<file path="src/rtl/audio_bridge_pkg.sv">
// audio_bridge_pkg: shared helpers for the audio stream bridge
package audio_bridge_pkg;
  function automatic int chw(input int n);
    return (n <= 2) ? 1 : $clog2(n);
  endfunction
  function automatic logic [15:0] sat_inc16(input logic [15:0] v);
    return (v == 16'hFFFF) ? v : v + 16'd1;
  endfunction
  function automatic logic [63:0] pack_out(input logic [63:0] v, input int sh);
    return v << sh;
  endfunction
endpackage

</file>
<file path="src/rtl/audio_stream_bridge_fifo.sv">
// sync_fifo: register-based FIFO accepting a push into a full FIFO when a pop happens in the same cycle
module sync_fifo #(
  parameter int WIDTH = 8,
  parameter int DEPTH = 4
) (
  input  logic             clk,
  input  logic             reset,
  input  logic             push,
  input  logic             pop,
  input  logic [WIDTH-1:0] din,
  output logic [WIDTH-1:0] dout,
  output logic             full,
  output logic             empty
);
  localparam int AW = $clog2(DEPTH);
  logic [WIDTH-1:0] mem [DEPTH];
  logic [AW:0] wp, rp;
  logic do_push, do_pop;
  assign empty = wp == rp;
  assign full = (wp[AW] != rp[AW]) && (wp[AW-1:0] == rp[AW-1:0]);
  assign do_pop = pop && !empty;
  assign do_push = push && (!full || do_pop);
  assign dout = mem[rp[AW-1:0]];
  // storage and pointer update; the extra pointer bit separates full from empty
  always_ff @(posedge clk or posedge reset)
    if (reset) begin
      wp <= '0;
      rp <= '0;
      for (int i = 0; i < DEPTH; i++) mem[i] <= '0;
    end else begin
      if (do_push) mem[wp[AW-1:0]] <= din;
      if (do_push) wp <= wp + 1'b1;
      if (do_pop) rp <= rp + 1'b1;
    end
endmodule

</file>
<file path="src/rtl/audio_stream_bridge.sv">
// audio_stream_bridge: channel-tagged capture, processor handshake, in-order return and per-channel DAC registers
module audio_stream_bridge
  import audio_bridge_pkg::*;
#(
  parameter int NUM_CH     = 2,
  parameter int IN_WIDTH   = 24,
  parameter int PROC_WIDTH = 16,
  parameter int OUT_WIDTH  = 32,
  parameter int FIFO_DEPTH = 4,
  localparam int CHW = chw(NUM_CH)
) (
  input  logic                  clk,
  input  logic                  reset,
  input  logic [OUT_WIDTH-1:0]  adc_data_i,
  input  logic                  adc_valid_i,
  input  logic                  adc_sync_i,
  input  logic                  bypass_i,
  output logic [PROC_WIDTH-1:0] proc_data_o,
  output logic [CHW-1:0]        proc_ch_o,
  output logic                  proc_valid_o,
  input  logic                  proc_ready_i,
  input  logic [PROC_WIDTH-1:0] res_data_i,
  input  logic                  res_valid_i,
  input  logic                  dac_request_i,
  input  logic                  dac_sync_i,
  output logic [OUT_WIDTH-1:0]  dac_data_o,
  output logic [15:0]           overflow_cnt_o,
  output logic [15:0]           underrun_cnt_o
);
  logic [CHW-1:0] rx_cnt, tx_cnt, rx_ch, tx_ch, cap_tag, res_ch;
  logic [IN_WIDTH-1:0] cap_smp, res_al;
  logic [IN_WIDTH-1:0] out_reg [NUM_CH];
  logic [NUM_CH-1:0] fresh, fresh_set;
  logic [OUT_WIDTH-1:0] dac_word;
  logic cap_full, cap_empty, cap_pop, tag_full, tag_empty;
  logic issue, byp_wr, res_ok, unused_hi;

  function automatic logic [CHW-1:0] nxt(input logic [CHW-1:0] c);
    return (c == CHW'(NUM_CH - 1)) ? '0 : c + 1'b1;
  endfunction

  assign unused_hi = &{1'b0, adc_data_i};
  assign rx_ch = adc_sync_i ? '0 : rx_cnt;
  assign tx_ch = dac_sync_i ? '0 : tx_cnt;
  assign proc_valid_o = !cap_empty && !tag_full && !bypass_i;
  assign proc_data_o = cap_smp[IN_WIDTH-1 -: PROC_WIDTH];
  assign proc_ch_o = cap_tag;
  assign issue = proc_valid_o && proc_ready_i;
  assign byp_wr = bypass_i && !cap_empty;
  assign cap_pop = bypass_i ? !cap_empty : issue;
  assign res_ok = res_valid_i && !tag_empty;
  assign res_al = IN_WIDTH'(pack_out(64'(res_data_i), IN_WIDTH - PROC_WIDTH));
  assign dac_word = OUT_WIDTH'(pack_out(64'(out_reg[tx_ch]), 0));

  sync_fifo #(.WIDTH(CHW + IN_WIDTH), .DEPTH(FIFO_DEPTH)) u_cap (
    .clk(clk), .reset(reset), .push(adc_valid_i), .pop(cap_pop),
    .din({rx_ch, adc_data_i[IN_WIDTH-1:0]}), .dout({cap_tag, cap_smp}),
    .full(cap_full), .empty(cap_empty)
  );

  sync_fifo #(.WIDTH(CHW), .DEPTH(FIFO_DEPTH)) u_tag (
    .clk(clk), .reset(reset), .push(issue), .pop(res_valid_i),
    .din(cap_tag), .dout(res_ch), .full(tag_full), .empty(tag_empty)
  );

  // a channel becomes fresh when a bypass sample or a returned result lands in it
  always_comb begin
    fresh_set = '0;
    for (int i = 0; i < NUM_CH; i++)
      fresh_set[i] = (byp_wr && cap_tag == CHW'(i)) || (res_ok && res_ch == CHW'(i));
  end

  // output registers; a set beats a DAC clear so a same-cycle write is never marked stale
  always_ff @(posedge clk or posedge reset)
    if (reset) begin
      fresh <= '0;
      for (int i = 0; i < NUM_CH; i++) out_reg[i] <= '0;
    end else
      for (int i = 0; i < NUM_CH; i++) begin
        if (byp_wr && cap_tag == CHW'(i)) out_reg[i] <= cap_smp;
        else if (res_ok && res_ch == CHW'(i)) out_reg[i] <= res_al;
        if (fresh_set[i]) fresh[i] <= 1'b1;
        else if (dac_request_i && tx_ch == CHW'(i)) fresh[i] <= 1'b0;
      end

  // channel counters, DAC word and saturating drop/stale accounting
  always_ff @(posedge clk or posedge reset)
    if (reset) begin
      rx_cnt <= '0;
      tx_cnt <= '0;
      dac_data_o <= '0;
      overflow_cnt_o <= '0;
      underrun_cnt_o <= '0;
    end else begin
      if (adc_valid_i) rx_cnt <= nxt(rx_ch);
      if (dac_request_i) tx_cnt <= nxt(tx_ch);
      if (dac_request_i) dac_data_o <= dac_word;
      if (adc_valid_i && cap_full && !cap_pop) overflow_cnt_o <= sat_inc16(overflow_cnt_o);
      if (dac_request_i && !fresh[tx_ch]) underrun_cnt_o <= sat_inc16(underrun_cnt_o);
    end
endmodule
</file>
<file path="config.mk">
export PLATFORM = ihp-sg13g2
export DESIGN_NAME = audio_stream_bridge
export DESIGN_NICKNAME = d
export VERILOG_FILES = /design/src/rtl/audio_bridge_pkg.sv /design/src/rtl/audio_stream_bridge_fifo.sv /design/src/rtl/audio_stream_bridge.sv
export SDC_FILE = /design/constraint.sdc
export NUM_CORES = 1
export LEC_CHECK = 0
export ABC_AREA = 1
export BUFFER_PORTS_ARGS = -buffer_cell sg13g2_buf_2
export CORE_ASPECT_RATIO = 1.4
export CORE_MARGIN = 22
export CORE_UTILIZATION = 59
export CTS_BUF_LIST = sg13g2_buf_2 sg13g2_buf_4 sg13g2_buf_8
export DETAILED_ROUTE_END_ITERATION = 16
export PLACE_DENSITY = 0.83
export SKIP_CTS_REPAIR_TIMING = 1
export SLEW_MARGIN = 5
export SYNTH_ARGS = -nofsm -noshare
export SYNTH_HDL_FRONTEND = slang
export SYNTH_SLANG_ARGS = --single-unit
</file>
<file path="constraint.sdc">
create_clock -name clk -period 5.85 [get_ports clk]
set_input_delay 0.585 -clock clk [delete_from_list [all_inputs] [get_ports clk]]
set_output_delay 0.585 -clock clk [all_outputs]
set_load 0.1 [all_outputs]
</file>
==> run_results.csv, run 1 <==
group,metric,value,unit
timing,fanout_violations,0,
place,io_buffers,122,
global_route,grt_usage,0.0939,
cells_and_area,diodes,0,
clock_network,clock_sinks,224,
detailed_routing,ant_nets,0,
setup_path,crit_type,"reg -> reg",
timing,clock_skew,9.48,ps
setup_path,required,5980,ps
power,peakVddDrop,0.00369,V
logic_synthesis,synth_flop_cell,"dfrbpq_1",
place,placed_cell_area,20600,µm²
timing,rsz0062_at_grt,"no",
clock_network,clkLatencyLatePin,270,ps
logic_synthesis,syn_inst,1243,
setup_path,cp-startpoint,"u_cap.rp[1]$_DFFE_PP0P_",
detailed_routing,wl,35900,µm
global_route,grt_first_pass_wirelength,56700,µm
timing,worst_slew_pin_slew,604,ps
clock_network,path_clk_slew,30,ps
cells_and_area,final_common_cell,"dfrbpq_1",
timing,post-route-period-util,0.420,
hold_path,hold_class,"reg -> reg",
timing,tns,0,ps
place,dp_slack,3250,ps
logic_synthesis,ys_warn_count,1,
hold_path,whs_path_depth,1,
detailed_routing,drt_iter0_markers,493,
timing,maxSlewHeadroom,0.759,
place,dp.cells,1407,
die,core-area,32300,µm²
setup_path,r2r-start,"u_cap.rp[1]$_DFFE_PP0P_",
timing,min_period,2460,ps
clock_network,cts_tree,"done",
clock_network,cts_htree_levels,2,
timing,setup_violations,0,
cells_and_area,syn2layout_area_growth,11.0,%
die,rows,56,
timing,drv_slew,0,
cells_and_area,largest_register_ffs,100,
setup_path,crit_cells,15,
setup_path,critPathMaxStageDelay,290,ps
place,place_hpwl,28100,µm
setup_path,path_buf_inv,4,
cells_and_area,fin_util,0.663,
detailed_routing,vias_per_cell,6.04,
setup_path,end_kind,"register",
cells_and_area,layout-drive-gt1-share,0.131,
hold_path,worstHoldStart,"u_cap.wp[2]$_DFFE_PP0P_",
logic_synthesis,avgSynthCellArea,15.5,µm²
global_route,grt_pass1_vias,8623,
die,dieArea,50800,µm²
setup_path,cp.arrival,2590,ps
setup_path,cpMostUsedCell,"nor2_1",
detailed_routing,wl_per_cell,24.9,µm
setup_path,path_delay_family,"simple AND/OR/NAND/NOR gates",
run,cap_violations,0,
setup_path,reg2reg_depth,15,
cells_and_area,layout_common_cells,"dfrbpq_1, nand2_1, inv_1",
logic_synthesis,synth_seq_cells,224,
setup_path,crit_chain,"xnor2_1 > nand2_1 > nor2_1 > nor2_1 > and3_1 > nor2_1 > nand2_1 > nand3_1 > nor2_1 > buf_1 > buf_1 > buf_1 > buf_1 > nor2_1 > a21oi_1",
power,leakagePower,806,nW
die,die_h,258,µm
logic_synthesis,syn_area,19300,µm²
detailed_routing,first_pass_iters,4,
power,power_density,290,nW/µm²
die,io_pins,139,
global_route,grt_max_degree,9,
timing,hold_viol,0,
setup_path,slowest_stage,"nor2_1",
cells_and_area,nets,1499,
die,tap_cells,0,
setup_path,cp_max_fo,8,
die,start_util,0.597,
logic_synthesis,synth_cell_types,26,
outcome,outcome,"finished, final reports clean",
global_route,antenna_found_initial,0,
clock_network,cts_buffers,33,
detailed_routing,drc,0,
setup_path,crit_path_start_kind,"register",
timing,max_freq,0.407,GHz
place,routabilityCongestion,0.558,
clock_network,cts.path.max_buffers,3,
cells_and_area,instances_no_fill,1440,
die,die_w,197,µm
global_route,grt-ovfl-total,0,
timing,setup_ws,3390,ps
detailed_routing,vias,8698,
logic_synthesis,ys_seq_area_frac,0.569,
clock_network,clock-root-buffer,"buf_8",
cells_and_area,final_area,21400,µm²
-- metrics by stage --
stage	hold WS, ps	power (W)
CTS	295	0.00622
finish	289	0.00621
floorplan	264	0.00488
global route	303	0.00654
detailed placement	283	0.00545
global placement	278	0.00537
-- layer usage --
layer / track usage / vias to the layer above / routed length (µm)
Metal5: 0 / - / 0
Metal4: 0.00373 / 0 / 1380
Metal3: 0.133 / 222 / 14900
Metal2: 0.255 / 3931 / 19700
Metal1: - / 4545 / -
-- logic make-up (layout without fill, tap and decap cells) --
group	after synthesis	after routing	share of synthesized area
AND/OR/NAND/NOR	464	464	0.190
AO/OA/AOI/OAI	279	279	0.134
buffers and inverters	237	427	0.0784
flip-flops	224	224	0.569
XOR/XNOR	38	38	0.0286
other	1	8	0.000376
-- final cells by class --
type,instances,area [µm²]
Clock buffer,33,778
Fill cell,1568,10900
Inverter,156,855
Multi-Input combinational cell,781,6800
Sequential cell,224,11000
Tie cell,8,58.1
Timing Repair Buffer,238,1950
-- synthesized netlist by cell type, types with 4 or more instances --
cell type / instances / area (µm²)
a21oi_1: 150 / 1360
xnor2_1: 25 / 363
inv_1: 153 / 833
nor2_1: 136 / 987
o21ai_1: 98 / 889
nand2_2: 24 / 261
nand2_1: 220 / 1600
xor2_1: 13 / 189
nor2b_1: 7 / 63.5
nor3_2: 6 / 98.0
buf_1: 71 / 515
buf_2: 6 / 54.4
a22oi_1: 30 / 325
nor3_1: 4 / 36.3
nand4_1: 4 / 43.5
nand3_1: 57 / 517
dfrbpq_1: 224 / 11000
-- where the power goes --
| part | internal (W) | switching, W |
|---|---|---|
| combinational | 0.000588 | 0.00170 |
| clock | 0.000416 | 0.000355 |
| sequential | 0.00294 | 0.000214 |
-- path summary, 6_finish.rpt --
check	end	slack (ps)
setup / recovery	u_cap.mem[54]$_DFFE_PP0P_	3390
hold / removal	u_cap.wp[2]$_DFFE_PP0P_	290
setup reg to reg	u_cap.mem[54]$_DFFE_PP0P_	3390
hold reg to reg	u_cap.wp[2]$_DFFE_PP0P_	290
max in group asynchronous	dac_data_o[15]$_DFFE_PP0P_	3980
min in group asynchronous	u_cap.mem[76]$_DFFE_PP0P_	600
Power figures use the tool's default switching activity.
==> inputs of run 2 (changes only) <==
- clock period: 5.85 -> 2.4 ns (I/O delays scaled with it)
==> run_results.csv, run 2 (same netlist as run 1, synthesis figures left out) <==
group,metric,value,unit
timing,tns,0,ps
cells_and_area,fill_cells,1526,
clock_network,cts_buffers,33,
setup_path,critPathMaxStageDelay,260,ps
setup_path,crit_path_start_kind,"register",
detailed_routing,vias,8681,
detailed_routing,wl_per_cell,24.5,µm
hold_path,hold_class,"in -> reg",
timing,post-route-period-util,0.893,
cells_and_area,diodes,0,
global_route,antenna_found_initial,0,
timing,rsz0062_at_grt,"no",
global_route,grt_max_degree,9,
global_route,grt_pass1_vias,8738,
clock_network,path_clk_slew,30,ps
cells_and_area,layout-drive-gt1-share,0.134,
timing,setup_violations,0,
setup_path,slowest_stage,"nand4_1",
place,routabilityCongestion,0.552,
setup_path,cp.arrival,2290,ps
setup_path,r2r-start,"overflow_cnt_o[0]$_DFFE_PP0P_",
die,start_util,0.597,
timing,hold_viol,0,
detailed_routing,ant_nets,0,
setup_path,crit_chain,"nand2_2 > nor3_2 > nand4_1 > nor3_2 > nand4_1 > nor3_2 > nand3_1 > nand2_2 > buf_1 > nand2_1 > nand2_1",
setup_path,cp-startpoint,"overflow_cnt_o[0]$_DFFE_PP0P_",
die,io_pins,139,
timing,clock_skew,12.2,ps
clock_network,cts_tree,"done",
die,core-area,32300,µm²
timing,maxSlewHeadroom,0.865,
place,place_hpwl,28000,µm
detailed_routing,route.metal3.wl,15000,µm
detailed_routing,drc,0,
cells_and_area,syn2layout_area_growth,11.8,%
hold_path,worstHoldStart,"adc_data_i[16]",
place,io_buffers,122,
clock_network,cts_htree_levels,2,
detailed_routing,wl,35600,µm
timing,drv_slew,0,
outcome,outcome,"finished, final reports clean",
die,die_w,197,µm
cells_and_area,final_common_cell,"dfrbpq_1",
cells_and_area,nets,1514,
timing,min_period,2140,ps
detailed_routing,wl_metal4,1240,µm
die,tap_cells,0,
cells_and_area,largest_register_ffs,100,
die,die_h,258,µm
timing,holdWs,139,ps
detailed_routing,drt_iter0_markers,494,
die,dieArea,50800,µm²
global_route,grt-ovfl-total,0,
setup_path,end_kind,"register",
global_route,grt_first_pass_wirelength,56800,µm
timing,max_freq,0.466,GHz
clock_network,clock-root-buffer,"buf_8",
detailed_routing,wl_metal2,19400,µm
power,peakVddDrop,0.00782,V
detailed_routing,vias_per_cell,5.97,
setup_path,crit_type,"reg -> reg",
setup_path,cpMostUsedCell,"nor3_2",
run,cap_violations,0,
setup_path,reg2reg_depth,11,
timing,fanout_violations,0,
clock_network,clkLatencyLatePin,270,ps
hold_path,whs_path_depth,3,
detailed_routing,first_pass_iters,4,
setup_path,required,2540,ps
power,leakagePower,805,nW
clock_network,clock_sinks,224,
cells_and_area,layout_common_cells,"dfrbpq_1, nand2_1, inv_1",
global_route,grt_usage,0.0940,
clock_network,cts.path.max_buffers,3,
setup_path,cp_max_fo,8,
timing,worst_slew_pin_slew,339,ps
die,rows,56,
power,power_density,704,nW/µm²
[run 2: cell types whose count changed in the layout (fill, tap and decap cells not counted)]
cell and change:
buf_2 +4, buf_1 +9, inv_2 +1, buf_8 +2
inv_1 -1
[run 2: where the power goes]
| part | total [W] | switching (W) | internal [W] |
|---|---|---|---|
| sequential | 0.00768 | 0.000505 | 0.00717 |
| clock | 0.00188 | 0.000862 | 0.00101 |
| combinational | 0.00564 | 0.00416 | 0.00148 |
| total | 0.0152 | 0.00552 | 0.00966 |
[run 2: routing by layer]
metal | vias to the layer above | part of all wire | GRT usage
Metal5 | - | 0 | 0
Metal4 | 0 | 0.035 | 0.00320
Metal2 | 3923 | 0.55 | 0.249
Metal1 | 4563 | - | -
Metal3 | 195 | 0.42 | 0.138
[run 2: path summary, 6_finish.rpt]
| check | to | slack (ps) |
|---|---|---|
| hold reg to reg | u_tag.mem[2]$_DFFE_PP0P_ | 290 |
| hold / removal | u_cap.mem[66]$_DFFE_PP0P_ | 140 |
| setup / recovery | overflow_cnt_o[0]$_DFFE_PP0P_ | 260 |
| max in group asynchronous | u_cap.mem[40]$_DFFE_PP0P_ | 1360 |
| min in group asynchronous | u_cap.mem[21]$_DFFE_PP0P_ | 440 |
| setup reg to reg | overflow_cnt_o[0]$_DFFE_PP0P_ | 260 |
[run 2: cell type report]
type                            instances  area [µm²]  share of cell area
Inverter                              156         856              0.0397
Clock buffer                           33         778              0.0361
Multi-Input combinational cell        781        6800               0.315
Tie cell                                8        58.1             0.00269
Sequential cell                       224       11000               0.509
Timing Repair Buffer                  253        2100              0.0972
[run 2: through the flow]
stage                     cells  total power [W]   util  area (µm²)  worst slack (ps)
after global placement     1422           0.0131  0.643       20800               381
after global routing       1455           0.0159  0.668       21600              10.8
after floorplan            1250           0.0119      -       19400              30.4
final                      1455           0.0152  0.668       21600               256
after detailed placement   1422           0.0133  0.643       20800               264
after CTS                  1455           0.0152  0.668       21600               245
[run 2: worst max-delay path, delay by kind of cell (launching register included)]
family,cells,cell delay (ps)
DFF,1,240
buffers and inverters,1,190
and+or+nand+nor,10,1600
==> inputs of run 3 (changes only) <==
- CORE_UTILIZATION: 59 -> 45
- PLACE_DENSITY: 0.83 -> 0.66
==> run_results.csv, run 3 (same netlist as run 1, synthesis figures left out) <==
group,metric,value,unit
cells_and_area,largest_register_ffs,100,
place,routabilityCongestion,0.542,
clock_network,clock_sinks,224,
detailed_routing,wl,36800,µm
die,die_h,289,µm
global_route,antenna_found_initial,0,
timing,fanout_violations,0,
die,core-area,42300,µm²
timing,maxSlewHeadroom,0.845,
die,start_util,0.457,
cells_and_area,final_common_cell,"dfrbpq_1",
cells_and_area,syn2layout_area_growth,12.1,%
clock_network,cts_buffers,33,
power,leakagePower,1390,nW
global_route,grt_first_pass_wirelength,58200,µm
place,place_hpwl,28900,µm
detailed_routing,first_pass_iters,5,
die,io_pins,139,
global_route,grt_max_degree,9,
timing,setup_violations,0,
setup_path,end_kind,"output pin",
die,die_w,219,µm
timing,min_period,2110,ps
setup_path,cp_max_fo,8,
hold_path,hold_class,"in -> reg",
place,io_buffers,122,
power,power_density,702,nW/µm²
detailed_routing,vias,8549,
run,cap_violations,0,
timing,clock_skew,4.90,ps
timing,max_freq,0.474,GHz
cells_and_area,diodes,0,
cells_and_area,fin_util,0.512,
timing,hold_viol,0,
outcome,outcome,"finished, final reports clean",
setup_path,cp.arrival,1870,ps
global_route,grt_usage,0.0776,
detailed_routing,ant_nets,0,
die,rows,64,
timing,rsz0062_at_grt,"no",
clock_network,clkLatencyLatePin,270,ps
die,dieArea,63300,µm²
setup_path,crit_path_start_kind,"register",
detailed_routing,wl_per_cell,25.2,µm
global_route,grt_pass1_vias,8796,
clock_network,cts_tree,"done",
global_route,grt-ovfl-total,0,
clock_network,cts.path.max_buffers,3,
timing,worst_slew_pin_slew,389,ps
cells_and_area,layout_common_cells,"dfrbpq_1, nand2_1, inv_1",
setup_path,crit_type,"reg -> out",
timing,drv_slew,0,
timing,holdWs,140,ps
power,peakVddDrop,0.0285,V
cells_and_area,layout-drive-gt1-share,0.138,
timing,tns,0,ps
clock_network,path_clk_slew,30,ps
clock_network,clock-root-buffer,"buf_8",
detailed_routing,drc,0,
setup_path,required,2160,ps
setup_path,cp-startpoint,"u_cap.rp[0]$_DFFE_PP0P_",
setup_path,r2r-start,"overflow_cnt_o[0]$_DFFE_PP0P_",
hold_path,worstHoldStart,"adc_data_i[8]",
setup_path,rrSetupSlack,310,ps
detailed_routing,drt_iter0_markers,380,
die,tap_cells,0,
clock_network,cts_htree_levels,2,
timing,post-route-period-util,0.879,
cells_and_area,nets,1519,
detailed_routing,vias_per_cell,5.86,
==> run 3: worst max-delay path, cell delays in order, from the launching register on <==
cell and delay, ps:
dfrbpq_1 290, buf_1 190, buf_1 160, buf_1 140
buf_1 180, o21ai_1 100, a21oi_1 100, nor2_1 80
inv_1 110, buf_2 250
==> run 3: layout make-up <==
type	count	area [µm²]
Inverter	156	856
Timing Repair Buffer	258	2170
Clock buffer	33	778
Tie cell	8	58.1
Sequential cell	224	11000
Multi-Input combinational cell	781	6800
Fill cell	2428	20600
==> run 3: metal layers <==
layer,GRT usage,up-vias,routed length (µm)
Metal5,0,-,0
Metal1,-,4581,-
Metal4,0,0,678
Metal3,0.117,119,15800
Metal2,0.203,3849,20300
==> run 3: worst paths after layout <==
check | end | cells past startpoint
setup reg to reg | overflow_cnt_o[3]$_DFFE_PP0P_ | 11
hold reg to reg | u_cap.wp[2]$_DFFE_PP0P_ | 1
setup / recovery | proc_data_o[14] | 9
min in group asynchronous | u_cap.mem[92]$_DFFE_PP0P_ | 2
max in group asynchronous | overflow_cnt_o[15]$_DFFE_PP0P_ | 5
hold / removal | u_cap.mem[58]$_DFFE_PP0P_ | 3
==> run 3: stage by stage <==
stage / power [W] / std cells / cell area [µm²] / setup slack, ps
6_report: 0.0152 / 1460 / 21600 / 291
5_1_grt: 0.0161 / 1460 / 21600 / 11.0
4_1_cts: 0.0153 / 1460 / 21600 / 263
3_5_place_dp: 0.0134 / 1427 / 20900 / 315
3_3_place_gp: 0.0133 / 1426 / 20900 / 378
2_1_floorplan: 0.0119 / 1250 / 19400 / 30.4
==> run 3: power breakdown <==
part           total [W]  switching (W)  internal (W)
Sequential       0.00767       0.000498       0.00717
Combinational    0.00563        0.00412       0.00150
Clock            0.00189       0.000874       0.00101
Total             0.0152        0.00549       0.00969
